File: config.mk
export PLATFORM = ihp-sg13g2
export DESIGN_NAME = segmented_display_decoder
export DESIGN_NICKNAME = d
export VERILOG_FILES = /design/src/rtl/segmented_display_decoder.sv
export SDC_FILE = /design/constraint.sdc
export NUM_CORES = 1
export LEC_CHECK = 0
export BUFFER_PORTS_ARGS = -buffer_cell sg13g2_buf_2
export CAP_MARGIN = 20
export CORE_ASPECT_RATIO = 1.1
export CORE_MARGIN = 20
export CORE_UTILIZATION = 58
export CTS_BUF_LIST = sg13g2_buf_4 sg13g2_buf_8
export CTS_CLUSTER_DIAMETER = 100
export CTS_CLUSTER_SIZE = 7
export DETAILED_ROUTE_END_ITERATION = 7
export PLACE_DENSITY = 0.83
export SETUP_SLACK_MARGIN = 0.3
export SYNTH_ARGS = -nofsm -noshare
export SYNTH_HDL_FRONTEND = slang
export SYNTH_SLANG_ARGS = --single-unit
File: constraint.sdc
create_clock -name clock -period 1.95 [get_ports clock]
set_clock_uncertainty 0.15 [all_clocks]
set_input_delay 0.2925 -clock clock [delete_from_list [all_inputs] [get_ports clock]]
set_output_delay 0.2925 -clock clock [all_outputs]
set_load 0.05 [all_outputs]
File: src/rtl/segmented_display_decoder.sv
// Segmented display decoder: watches a multiplexed 7/8-segment anode/cathode
// bus and recovers the hexadecimal digit and decimal point shown on each
// position. Inputs are synchronised, qualified by a stability counter, and
// each settled digit is captured into registered outputs.
module segmented_display_decoder #(
    parameter int NUMBER_OF_NYBBLES  = 4,
    parameter int NUMBER_OF_SEGMENTS = 7,
    parameter int SETTLE_CYCLES      = 16
) (
    input  logic                           clock,
    input  logic                           reset_n,
    input  logic [NUMBER_OF_NYBBLES-1:0]   anode,
    input  logic [NUMBER_OF_SEGMENTS-1:0]  cathode,
    output logic [NUMBER_OF_NYBBLES*4-1:0] data,
    output logic [NUMBER_OF_NYBBLES-1:0]   dp,
    output logic [NUMBER_OF_NYBBLES-1:0]   digit_valid,
    output logic [NUMBER_OF_NYBBLES-1:0]   pattern_error,
    output logic                           frame_strobe
);

    localparam int CW = $clog2(SETTLE_CYCLES + 1);
    localparam logic [CW-1:0] SETTLE_VAL = CW'(SETTLE_CYCLES);

    typedef enum logic [1:0] {
        IDLE,
        SETTLE,
        CAPTURE,
        HOLD
    } state_t;

    state_t                           r_state;
    logic [NUMBER_OF_NYBBLES-1:0]     r_anode_m;
    logic [NUMBER_OF_NYBBLES-1:0]     r_anode_s;
    logic [NUMBER_OF_SEGMENTS-1:0]    r_cath_m;
    logic [NUMBER_OF_SEGMENTS-1:0]    r_cath_s;
    logic [NUMBER_OF_NYBBLES-1:0]     r_prev_anode;
    logic [NUMBER_OF_SEGMENTS-1:0]    r_prev_cath;
    logic [CW-1:0]                    r_cnt;
    logic [NUMBER_OF_NYBBLES-1:0]     r_set;
    logic [NUMBER_OF_NYBBLES*4-1:0]   r_data;
    logic [NUMBER_OF_NYBBLES-1:0]     r_dp;
    logic [NUMBER_OF_NYBBLES-1:0]     r_valid;
    logic [NUMBER_OF_NYBBLES-1:0]     r_err;
    logic                             r_frame;

    logic                             w_changed;
    logic                             w_onehot;
    logic                             w_settled;
    logic                             w_capture;
    logic [NUMBER_OF_NYBBLES-1:0]     w_cap_mask;
    logic [6:0]                       w_abcdefg;
    logic [3:0]                       w_nybble;
    logic                             w_legal;
    logic                             w_dp_bit;

    assign w_changed  = {r_anode_s, r_cath_s} != {r_prev_anode, r_prev_cath};
    assign w_onehot   = $onehot(r_anode_s);
    assign w_settled  = (r_cnt == SETTLE_VAL) && !w_changed;
    assign w_capture  = (r_state == SETTLE) && w_onehot && w_settled;
    assign w_cap_mask = w_capture ? r_anode_s : '0;

    generate
        if (NUMBER_OF_SEGMENTS >= 8) begin : g_dp
            assign w_dp_bit = ~r_cath_s[NUMBER_OF_SEGMENTS-1];
        end else begin : g_no_dp
            assign w_dp_bit = 1'b0;
        end
    endgenerate

    // Two-flop synchronisers, previous-value register and stability counter
    always_ff @(posedge clock or negedge reset_n) begin
        if (!reset_n) begin
            r_anode_m    <= '0;
            r_anode_s    <= '0;
            r_cath_m     <= '0;
            r_cath_s     <= '0;
            r_prev_anode <= '0;
            r_prev_cath  <= '0;
            r_cnt        <= '0;
        end else begin
            r_anode_m    <= anode;
            r_anode_s    <= r_anode_m;
            r_cath_m     <= cathode;
            r_cath_s     <= r_cath_m;
            r_prev_anode <= r_anode_s;
            r_prev_cath  <= r_cath_s;
            if (w_changed) begin
                r_cnt <= '0;
            end else if (r_cnt != SETTLE_VAL) begin
                r_cnt <= r_cnt + 1'b1;
            end
        end
    end

    // Segment pattern (a..g, 0 = lit) to nybble lookup
    always_comb begin
        w_abcdefg = {r_cath_s[0], r_cath_s[1], r_cath_s[2], r_cath_s[3],
                     r_cath_s[4], r_cath_s[5], r_cath_s[6]};
        w_nybble  = 4'h0;
        w_legal   = 1'b1;
        case (w_abcdefg)
            7'b0000001: w_nybble = 4'h0;
            7'b1001111: w_nybble = 4'h1;
            7'b0010010: w_nybble = 4'h2;
            7'b0000110: w_nybble = 4'h3;
            7'b1001100: w_nybble = 4'h4;
            7'b0100100: w_nybble = 4'h5;
            7'b0100000: w_nybble = 4'h6;
            7'b0001111: w_nybble = 4'h7;
            7'b0000000: w_nybble = 4'h8;
            7'b0000100: w_nybble = 4'h9;
            7'b0001000: w_nybble = 4'hA;
            7'b1100000: w_nybble = 4'hB;
            7'b1110010: w_nybble = 4'hC;
            7'b1000010: w_nybble = 4'hD;
            7'b0110000: w_nybble = 4'hE;
            7'b0111000: w_nybble = 4'hF;
            default:    w_legal  = 1'b0;
        endcase
    end

    // Control FSM with registered digit outputs and frame tracking.
    // Digit outputs are written on the edge that enters CAPTURE so the
    // result appears SETTLE_CYCLES+4 edges after an input change; CAPTURE
    // itself is the single cycle during which the new value is presented.
    always_ff @(posedge clock or negedge reset_n) begin
        if (!reset_n) begin
            r_state <= IDLE;
            r_set   <= '0;
            r_data  <= '0;
            r_dp    <= '0;
            r_valid <= '0;
            r_err   <= '0;
            r_frame <= 1'b0;
        end else begin
            if (r_set == '1) begin
                r_frame <= 1'b1;
                r_set   <= w_cap_mask;
            end else begin
                r_frame <= 1'b0;
                r_set   <= r_set | w_cap_mask;
            end

            for (int unsigned k = 0; k < NUMBER_OF_NYBBLES; k++) begin
                if (w_cap_mask[k]) begin
                    if (w_legal) begin
                        r_data[4*k +: 4] <= w_nybble;
                        r_dp[k]          <= w_dp_bit;
                        r_valid[k]       <= 1'b1;
                    end else begin
                        r_err[k] <= 1'b1;
                    end
                end
            end

            case (r_state)
                IDLE: begin
                    if (w_onehot) r_state <= SETTLE;
                end
                SETTLE: begin
                    if (!w_onehot)      r_state <= IDLE;
                    else if (w_settled) r_state <= CAPTURE;
                end
                CAPTURE: begin
                    r_state <= HOLD;
                end
                HOLD: begin
                    // A counter below saturation also catches a change seen during CAPTURE
                    if (!w_onehot)       r_state <= IDLE;
                    else if (!w_settled) r_state <= SETTLE;
                end
                default: r_state <= IDLE;
            endcase
        end
    end

    assign data          = r_data;
    assign dp            = r_dp;
    assign digit_valid   = r_valid;
    assign pattern_error = r_err;
    assign frame_strobe  = r_frame;

endmodule

==> Word-level counts from Yosys, hierarchy flattened <==
Index checks and enable logic that the tools add are counted.
{ "op_classes": {"addsub": 4, "n_eq_ne": 26, "muxes": 13, "bitwise": 2, "n_reduce_logical": 17} }
{ "ops": {"columns": ["op", "count"], "rows": [
  ["$pmux W4 S15", 1],
  ["$eq A7 B7 Y1 const B", 5],
  ["$eq A7 B6 Y1 const B", 4],
  ["$reduce_and A2 Y1", 8],
  ["$reduce_or A16 Y1", 1],
  ["$eq A7 B3 Y1 const B", 2],
  ["$eq A7 B4 Y1 const B", 2],
  ["$ne A11 B11 Y1", 1],
  ["$mux W2", 5],
  ["$mux W5", 2],
  ["$mux W4", 2],
  ["$pmux W2 S4", 1],
  ["$eq A7 B1 Y1 const B", 1],
  ["$eq A7 B5 Y1 const B", 1],
  ["$logic_not A7 Y1", 1],
  ["$ne A3 B3 Y1 const B", 2],
  ["$add A5 B1 Y5 const B", 1],
  ["$eq A5 B5 Y1 const B", 1],
  ["$ne A5 B5 Y1 const B", 1],
  ["$add A1 B1 Y2", 2],
  ["$eq A2 B2 Y1 const B", 2],
  ["$eq A4 B4 Y1 const B", 1],
  ["$or A4 B4 Y4", 1],
  ["$add A2 B2 Y3", 1],
  ["other kinds (10)", 13]
]} }
{ "totals": {"ff_bits": 69, "out_inout_bits": 29, "wordCells": 84} }

==> Depth between registers and ports, before layout <==
Gate-level depths: netlist of run 1.
{ "depth": {"ltp_word": 8, "mapped_depth": 9, "mapped_depth_nobuf": 6} }

==> Least setup slack after synthesis of run 1 <==
Ideal clock, no wire load.
{ "synth_timing": {"kind": "reg2reg", "from": "reg r_cath_s[2]", "to": "reg r_err[0] (netlist: pattern_error[0])", "arrival_ns": 1.288, "required_time_ns": 1.681, "slack_ns": 0.394, "stages_incl_launch_ff": 10, "n_path_buf": 3, "period_less_slack_ns": 1.556, "path_cell_list": "dfrbpq_1 buf_16 xor2_1 nor4_1 and4_1 buf_8 and3_1 buf_8 and3_2 a21o_1"} }
{ "synth_via": {"elab_chain_len": 6} }
{ "synth_lines": {"columns": ["element", "line_no", "source"], "rows": [
  ["start, declared", "35", "logic [NUMBER_OF_SEGMENTS-1:0] r_cath_s;"],
  ["start signal, assigned", "84", "r_cath_s <= r_cath_m;"],
  ["branches (longest 5 deep; another with $reduce_or A16 Y1)", null, null],
  ["$reduce_and A2 Y1 (no line) *", null, null],
  ["end signal, assigned", "133", "r_err <= '0;"],
  ["end signal, assigned by index", "151", "r_err[k] <= 1'b1;"],
  ["end, declared", "43", "logic [NUMBER_OF_NYBBLES-1:0] r_err;"]
]} }
Mark *: on every way between the ends.
A chain may end at the register's enable or synchronous reset.

==> Worst setup path after layout of run 1 <==
{ "layout_timing": {"from": "reg r_anode_s[3]", "to": "reg r_data[12] (netlist: data[12])"} }
{ "layout_via": {"elab_chain_len": 7} }
{ "layout_lines": {"columns": ["element", "line_no", "source"], "rows": [
  ["start, declared", "33", "logic [NUMBER_OF_NYBBLES-1:0] r_anode_s;"],
  ["start signal, assigned", "82", "r_anode_s <= r_anode_m;"],
  ["$add A1 B1 Y2 (implied by the code)", "57", "assign w_onehot = $onehot(r_anode_s);"],
  ["$add A2 B2 Y3 (implied by the code)", "57", null],
  ["$eq A3 B1 Y1", "57", null],
  ["$logic_and A1 B1 Y1 (2 in series)", "59", "assign w_capture = (r_state == SETTLE) && w_onehot && w_settled;"],
  ["$mux W4 *", "60", "assign w_cap_mask = w_capture ? r_anode_s : '0;"],
  ["$reduce_and A2 Y1 (no line) *", null, null],
  ["end signal, assigned by index", "147", "r_data[4*k +: 4] <= w_nybble;"],
  ["end, declared", "40", "logic [NUMBER_OF_NYBBLES*4-1:0] r_data;"]
]} }
Every way passes the cells marked *; elsewhere a longest branch is shown, timed or not.

==> results of run 1 <==
per-stage QoR:
step	hold WS, ns	std cells	total power (W)	instance area [sq um]
CTS	0.0408	331	0.00308	6250
global placement	0.0336	290	0.00205	5600
global route	0.0385	335	0.00316	6320
finish	0.0422	335	0.00307	6320
detailed placement	0.0342	290	0.00206	5600
floorplan	0.0336	243	0.00202	5290
area by class of cell:
| cell class | instances | share of cell area |
|---|---|---|
| sequential | 69 | 0.536 |
| timing repair buffer | 77 | 0.116 |
| tie | 4 | 0.00460 |
| clock inverter | 11 | 0.00948 |
| inverter | 12 | 0.0103 |
| clock buffer | 17 | 0.0621 |
| multi-input combinational | 145 | 0.262 |
path summary, 6_finish.rpt:
path                                endpoint  slack, ns  cells after the start
worst max-delay path                data[12]       0.36                      6
worst min-delay path             r_cath_s[6]       0.04                      0
worst max register to register      data[12]       0.36                      6
worst min register to register   r_cath_s[6]       0.04                      0
max in group asynchronous         r_state[0]       1.15                      3
min in group asynchronous       r_anode_s[3]       0.06                      1
cells in the mapped netlist:
cell,count
sg13g2_dfrbpq_1,69
sg13g2_nor2_1,15
sg13g2_xor2_1,14
sg13g2_o21ai_1,13
sg13g2_inv_1,12
sg13g2_mux2_1,12
sg13g2_nand3_1,12
sg13g2_nand4_1,10
sg13g2_buf_1,8
sg13g2_nor2b_1,8
sg13g2_a21o_1,7
sg13g2_a21oi_1,7
sg13g2_nand2_1,7
sg13g2_a21oi_2,6
sg13g2_a22oi_1,6
sg13g2_or2_1,5
sg13g2_xnor2_1,5
sg13g2_nor3_1,4
sg13g2_buf_8,3
sg13g2_and3_1,2
sg13g2_and4_1,2
sg13g2_nand2b_1,2
sg13g2_nand3b_1,2
sg13g2_nor4_1,2
sg13g2_and2_1,1
sg13g2_and3_2,1
sg13g2_buf_16,1
sg13g2_buf_4,1
sg13g2_nor4_2,1
sg13g2_or3_1,1
sg13g2_tielo,1
critical path, cell delays in order (launching register included):
cell,delay (ns)
sg13g2_dfrbpq_2,0.23
sg13g2_xor2_1,0.13
sg13g2_nor4_2,0.19
sg13g2_and4_2,0.27
sg13g2_nand4_1,0.14
sg13g2_a21oi_2,0.17
sg13g2_mux2_1,0.19
registers in the layout, indices dropped and copies added (netlist names):
register	cells
pattern_error	4
r_prev_cath	7
r_cath_m	7
r_prev_anode	4
r_set	4
r_state	2
digit_valid	4
r_cath_s	7
frame_strobe	1
r_anode_s	4
r_anode_m	4
data	16
r_cnt	5
metal layers:
| metal | global-route usage | share of wire | up-vias |
|---|---|---|---|
| Metal1 | - | - | 1060 |
| Metal2 | 0.169 | 0.57 | 850 |
| Metal3 | 0.0924 | 0.41 | 26 |
| Metal4 | 0 | 0.016 | 0 |
| Metal5 | 0 | 0 | - |
where the power goes:
group	internal (W)	total [W]	switching (W)
Sequential	0.00193	0.00194	0.0000145
Combinational	0.0000493	0.000120	0.0000712
Clock	0.000633	0.00101	0.000373
Total	0.00261	0.00307	0.000458
kinds of logic (layout without fill, tap and decap cells):
family                    after synthesis  count (layout)  share of synthesized area
and+or+nand+nor                        75              75                      0.134
DFF                                    69              69                      0.642
AOI/OAI and AO/OA                      39              39                     0.0802
buffers and inverters                  25             117                     0.0482
xor gates and xnor gates               19              19                     0.0524
muxes                                  12              12                     0.0414
other                                   1               4                    0.00138
what timing repair did:
item,in CTS,in global routing
endpoints found under the setup margin,7,24
pin swaps,0,2
hold buffers,11,0
endpoints found under the hold margin,11,0
setup buffers,2,4
gates resized for setup,1,7
==> results.txt, run 1 <==
* N_taps: 0
* Result of the run: finished, violations left
- Before antenna repair, the detailed router went through 4 iterations.
* Combined area of the multi-input logic cells: between 0.0015 and 0.002 sq mm
- Prior to clock tree synthesis, the placed netlist has a worst setup slack of roughly 0.29 ns.
- TritonCTS built the clock tree.
- Input and output buffers added on the ports amount to 37.
- Number of global-route vias before repair: a little under 2000
* Slew at the pin closest to its max-slew limit: 0.327 ns
* CP Launch Point: r_anode_s[3]
- Clock-pin slew on the worst setup and hold paths: around 0.030 ns
- Achievable clock frequency: roughly 0.63 GHz
* TNS Setup: 0 ns
- Dividing the detail-routed via count by the number of cells gives 5.78.
- Across every metal layer, demand over resource in global routing totals 0.0628.
- Period utilization: 0.816
- Number of distinct library cell variants in the gate-level netlist after synthesis: 31
- DR vias: slightly below 2000
- Setup violations remaining at the end of the flow were counted as 0.
* Commonest non-fill, non-tap cells in the layout: 67 x sg13g2_dfrbpq_1, 40 x sg13g2_buf_2, 26 x sg13g2_buf_1
- The cell sitting at the root of the clock tree is a sg13g2_buf_4.
* Clock buffer count from CTS: 17
- Of all cell types, the one taking the most synthesized area is sg13g2_dfrbpq_1.
* Power density relative to cell area: roughly 490 mW/mm^2
- Core Box Area: approximately 0.0085 sq mm
- Measured on the finished design, the core utilization comes to 0.741.
* Final Hold Violating Endpoints: 0
- Max-capacitance violation count: 0
- Leakage power total: approximately 180 nW
* Max H-tree Level: 4
* Antenna diodes: 0
- For this design, the sink count on the clock tree is 69.
* Number of standard-cell rows in the floorplan: 25
* Starting density of the core: 0.617
- The startpoint identified for the worst hold timing path is r_cath_m[6].
* Number of max-fanout violations in the final report: 1
- In this run the vertical extent of the chip is around 140 microns.
- Layout cell share with drive strength beyond 1: 0.215
* CP arrival: around 1.7 ns
- Kind of critical path: reg2reg
- Synth-to-Final Area Change: 20.0%
- Headroom to the max-slew limit came out at 0.870.
- The detail route stage leaves a number of antenna-violating nets equal to 0.
- Leaving out fill and tap cells, the most frequent cell in the layout is sg13g2_dfrbpq_1.
- In the final layout, flip-flops and latches occupy between 0.003 and 0.004 sq mm.
- No sink is reached through more buffers than the 2 on the longest clock path.
* Drt wl/cell: ~24 microns
* Crit-path max FO: 8
- Number of synthesized register bits: between 60 and 70
- The share of the Yosys chip area taken by registers is 0.642.
- Post-synthesis instance total: 240
- Metal4 wire length: 128 microns
* Fill cell instance count of the final layout: between 300 and 400
- For this block, the routed nets add up to about 8 mm of wire.
- The final max-slew violation count came to 0.
* Leading post-synthesis cells by cell area: sg13g2_dfrbpq_1 64%, sg13g2_mux2_1 4.1%, sg13g2_xor2_1 3.9%
* Endpoint kind of the worst setup timing path: flop
- Synthesized cell area: 0.00527 sq mm
* Proportion of netlist area held by the largest area contributor: 0.642
- Later-pin clock latency in the skew report: 0.33 ns
- In this run the count of I/O pins placed on the die edge is between 40 and 50.
- Final Net Count: 339
* Post-layout minimum cycle time: 1.59 ns
* Largest net degree at the start of global routing: 17
- In this run the critical register-to-register path is launched from r_anode_s[3].
- Yosys warning count: 1
- Summed over all nets, wire length on Metal3 after detailed routing comes to approximately 3.3 mm.
* Aggregate global routing overflow: 0
- After legalization and detailed placement, the total HPWL measured 5.77 mm.
- Floorplan die area: ~0.018 sq mm
- Final setup slack of the worst path: roughly 0.36 ns
* Number of antenna violations at the first check in global routing: 0
* Type of the worst min-delay path: reg2reg
- For this run, design rule violations remaining after detail routing come to 0.
* Metal2 layer wirelength in the final routing: 4.57 mm
* Violated checks: max-fanout violations
* Maximum vdd ir drop: slightly above 6 mV
- Data on the critical path is required at its endpoint by between 2 and 2.5 ns.
- A synthesized cell averages about 22 sq um.
- The floorplan step set the die width to 131 microns.
* Routability congestion estimate: roughly 0.53
* Unrepaired setup endpoints after global routing: no
- In this run, the number of DRC markers left after iteration 0 of detailed routing was 121.
- Startpoint types: flop
* Wire length of the first global-routing pass: ~13 mm
No activity file was read; power rests on OpenSTA's default activity.
==> run 2, diff against run 1 <==
==> constraint.sdc (replaced) <==
create_clock -name clock -period 1.5 [get_ports clock]
set_clock_uncertainty 0.15 [all_clocks]
set_input_delay 0.225 -clock clock [delete_from_list [all_inputs] [get_ports clock]]
set_output_delay 0.225 -clock clock [all_outputs]
set_load 0.05 [all_outputs]
==> run 2 against run 1 <==
  * The run ends with max-fanout violations, negative setup slack unresolved
  * Via count is 11% higher
  * Largest cell class unchanged
  * Cell count is 10% higher
  * Clock power is 33% higher
==> results.txt, run 2 (synthesis gave the netlist of run 1 again) <==
* N_taps: 0 (unchanged)
* Fraction of Metal3 tracks used by global routing: 0.0987 (+0.00631)
- The flow ran to the end, but the final reports show violations.
- Detail Route Antenna Nets: 0 (unchanged)
- Endpoint kind of the worst setup timing path: flop
* Number of standard-cell rows in the floorplan: 25 (unchanged)
- The first-pass iteration count of the detailed router came to 4 (unchanged).
* Starting density of the core: 0.617 (unchanged)
* PortBufs: 37 (unchanged)
- The share of final-layout standard cells stronger than drive strength 1 came to 0.276 (+0.0615).
* Synth-to-Final Area Change: 26.5%
- Final Net Count: 369 (+8.8%)
- Unrepaired setup endpoints after global routing: yes
- The leakage power was 175 nW (-5.1%).
- Switching Share: 0.156 (+0.00636)
- The worst hold path belongs to the class reg2reg.
* Chip width: 131 microns (unchanged)
- The final max-slew violation count came to 0 (unchanged).
- Slew Limit Headroom: 0.895 (+0.0258)
* Most common cell after layout, fill and taps aside: sg13g2_dfrbpq_1
- Power share of the sequential group: 0.623 (-0.010)
- Final setup violating endpoints: 12 (+12)
- Overall routing resource usage: 0.0700 (+0.00726)
- Clock network fraction of design power: 0.332 (+0.004)
- DRT Wirelength: 8.94 mm (+11%)
* FF-to-FF path depth: 7 (+1)
* Max reg flops: 16 (unchanged)
- The highest net fanout along the worst path was 5 (-3).
- The clock transition at the registers of the reported paths was 0.03 ns (about the same).
- Stage delay of the slowest cell on the critical path: 0.25 ns (-0.02 ns)
- Chain of cells forming the critical path: xor2_1, nor4_2, and4_2, buf_1, and3_2, and3_2, a21o_1
* Remaining DRCs: 0 (unchanged)
- TritonCTS built the clock tree.
- The final period demand of the worst path came to 1.53 ns (-0.0645 ns).
* Max-capacitance violation count: 0 (unchanged)
* Share of power burned in combinational logic: 0.044 (+0.005)
* Antenna diodes: 0 (unchanged)
* Later-pin clock latency in the skew report: 0.33 ns (about the same)
- Commonest non-fill, non-tap cells in the layout: 64 x sg13g2_dfrbpq_1, 55 x sg13g2_buf_2, 38 x sg13g2_buf_1
- The y dimension of the die was 140 microns (unchanged).
* Number of global-route vias before repair: 2189 (+10%)
* Number of antenna violations at the first check in global routing: 0 (unchanged)
* Global route hottest layer: Metal2
- Clock buffer count from CTS: 17 (unchanged)
- By instance count, the cell type seen most on the critical path is sg13g2_and3_2.
- The sum of internal, switching and leakage power is 0.00405 W (+32%).
- The hold path depth came to 0 (unchanged).
- DR vias: 2144 (+11%)
* Aggregate global routing overflow: 0 (unchanged)
- Root buffer selected by CTS: sg13g2_buf_4
- The number of max-fanout violations in the final report came to 1 (unchanged).
- The post-route worst hold slack is 0.0428 ns (+0.000647 ns).
* Maximum vdd ir drop: 7.33 mV (+20%)
- Final setup slack of the worst path: -0.0260 ns (-0.385 ns)
* Slew at the pin closest to its max-slew limit: 0.262 ns (-0.0647 ns)
- Net switching power figure: 0.000630 W (+38%)
- The count of endpoints failing hold in the final timing report is 0 (unchanged).
- The number of vias per cell after detailed routing was 5.81 (+0.54%).
- Metal4 usage in global routing: 0.00130 (+0.00130)
- DP Wirelength: 6.33 mm (+9.8%)
* Critical-path cell with the highest stage delay: sg13g2_and4_2
- CP arrival: 1.59 ns (-0.06 ns)
- Clock Sinks: 69 (unchanged)
- Floorplan die area: 0.0183 sq mm (unchanged)
* Core Box Area: 0.00853 sq mm (unchanged)
- Routability congestion estimate: 0.542 (+2.8%)
* Number of buffers on the longest clock path: 2 (unchanged)
- The checks that failed: max-fanout violations, negative setup slack.
* Number of design-rule violations left by the first detailed-router iteration: 140 (+16%)
- The level count of the clock H-tree was 4 (unchanged).
- The wire length per cell after detailed routing was 24.2 microns (+1.0%).
* Kind of critical path: reg2reg
- Required time at the worst-slack endpoint: 1.56 ns (-0.45 ns)
- The timing-limited maximum frequency was 0.655 GHz (+4.2%).
- Startpoint types: flop
* Wire length of the first global-routing pass: 14.2 mm (+13%)
- Largest net degree at the start of global routing: 17 (unchanged)
- Internal Power: 0.00342 W (+31%)
* Top-level port count: 42 (unchanged)
* Power density relative to cell area: 607 mW/mm^2 (+25%)
- Global-route Metal2 utilization: 0.193 (+0.0242)
- The share of the cycle needed by the critical path after routing is 1.02 (+0.202).
-- run 2: changes by cell type in the layout (fill, tap and decap cells not counted), sizes merged --
cell,change
buf,+29
dlygate4sd3,+1
inv,+4
-- run 2: per-layer routing --
layer / vias up / wire length, microns
Metal2: 951 / 4920
Metal3: 64 / 3620
Metal5: - / 17
Metal1: 1126 / -
Metal4: 3 / 386
-- run 2: final timing paths --
| path | start | to | slack (ns) |
|---|---|---|---|
| max | r_cath_s[1] | pattern_error[2] | -0.03 |
| min | r_cath_m[4] | r_cath_s[4] | 0.04 |
| max reg2reg | r_cath_s[1] | pattern_error[2] | -0.03 |
| min reg2reg | r_cath_m[4] | r_cath_s[4] | 0.04 |
| max in group asynchronous | reset_n | data[6] | 0.46 |
| min in group asynchronous | reset_n | pattern_error[0] | 0.30 |
-- run 2: stage by stage --
| step | setup slack [ns] | instance area (sq um) | util | setup TNS (ns) | instances |
|---|---|---|---|---|---|
| 6_report | -0.0260 | 6660 | 0.781 | -0.191 | 369 |
| 3_5_place_dp | -0.0467 | 5780 | 0.677 | -0.235 | 309 |
| 2_1_floorplan | 0.0464 | 5310 | - | 0 | 243 |
| 4_1_cts | -0.0252 | 6590 | 0.772 | -0.0876 | 363 |
| 3_3_place_gp | 0.00955 | 5780 | 0.677 | 0 | 309 |
| 5_1_grt | -0.0893 | 6660 | 0.781 | -1.83 | 369 |
-- run 2: critical path, delay by kind of cell, from the launching register on --
| family | cells | cell delay (ns) |
|---|---|---|
| DFF | 1 | 0.20 |
| and+or+nand+nor | 4 | 0.74 |
| buffers and inverters | 1 | 0.10 |
| AOI/OAI and AO/OA | 1 | 0.12 |
| xor gates and xnor gates | 1 | 0.11 |
-- run 2: power groups by stage --
stage	Sequential (W)	Clock [W]	Combinational [W]
after global routing	0.00252	0.00145	0.000195
after floorplan	0.00254	0	0.0000884
final	0.00252	0.00134	0.000180
after detailed placement	0.00254	0	0.000145
after CTS	0.00252	0.00137	0.000170
after global placement	0.00254	0	0.000141
-- run 2: layout make-up --
type                       count  area [sq um]
tie                            4          29.0
inverter                      12          65.3
sequential                    69          3390
fill                         293          1870
timing repair buffer         107          1010
multi-input combinational    145          1700
clock inverter                15          81.6
clock buffer                  17           392
-- run 2: timing repair --
action	4_1_cts	5_1_grt
pin swaps	13	14
gates resized for setup	19	11
setup endpoints to repair	31	35
endpoints found under the hold margin	13	0
setup buffers	10	6
hold buffers	12	0
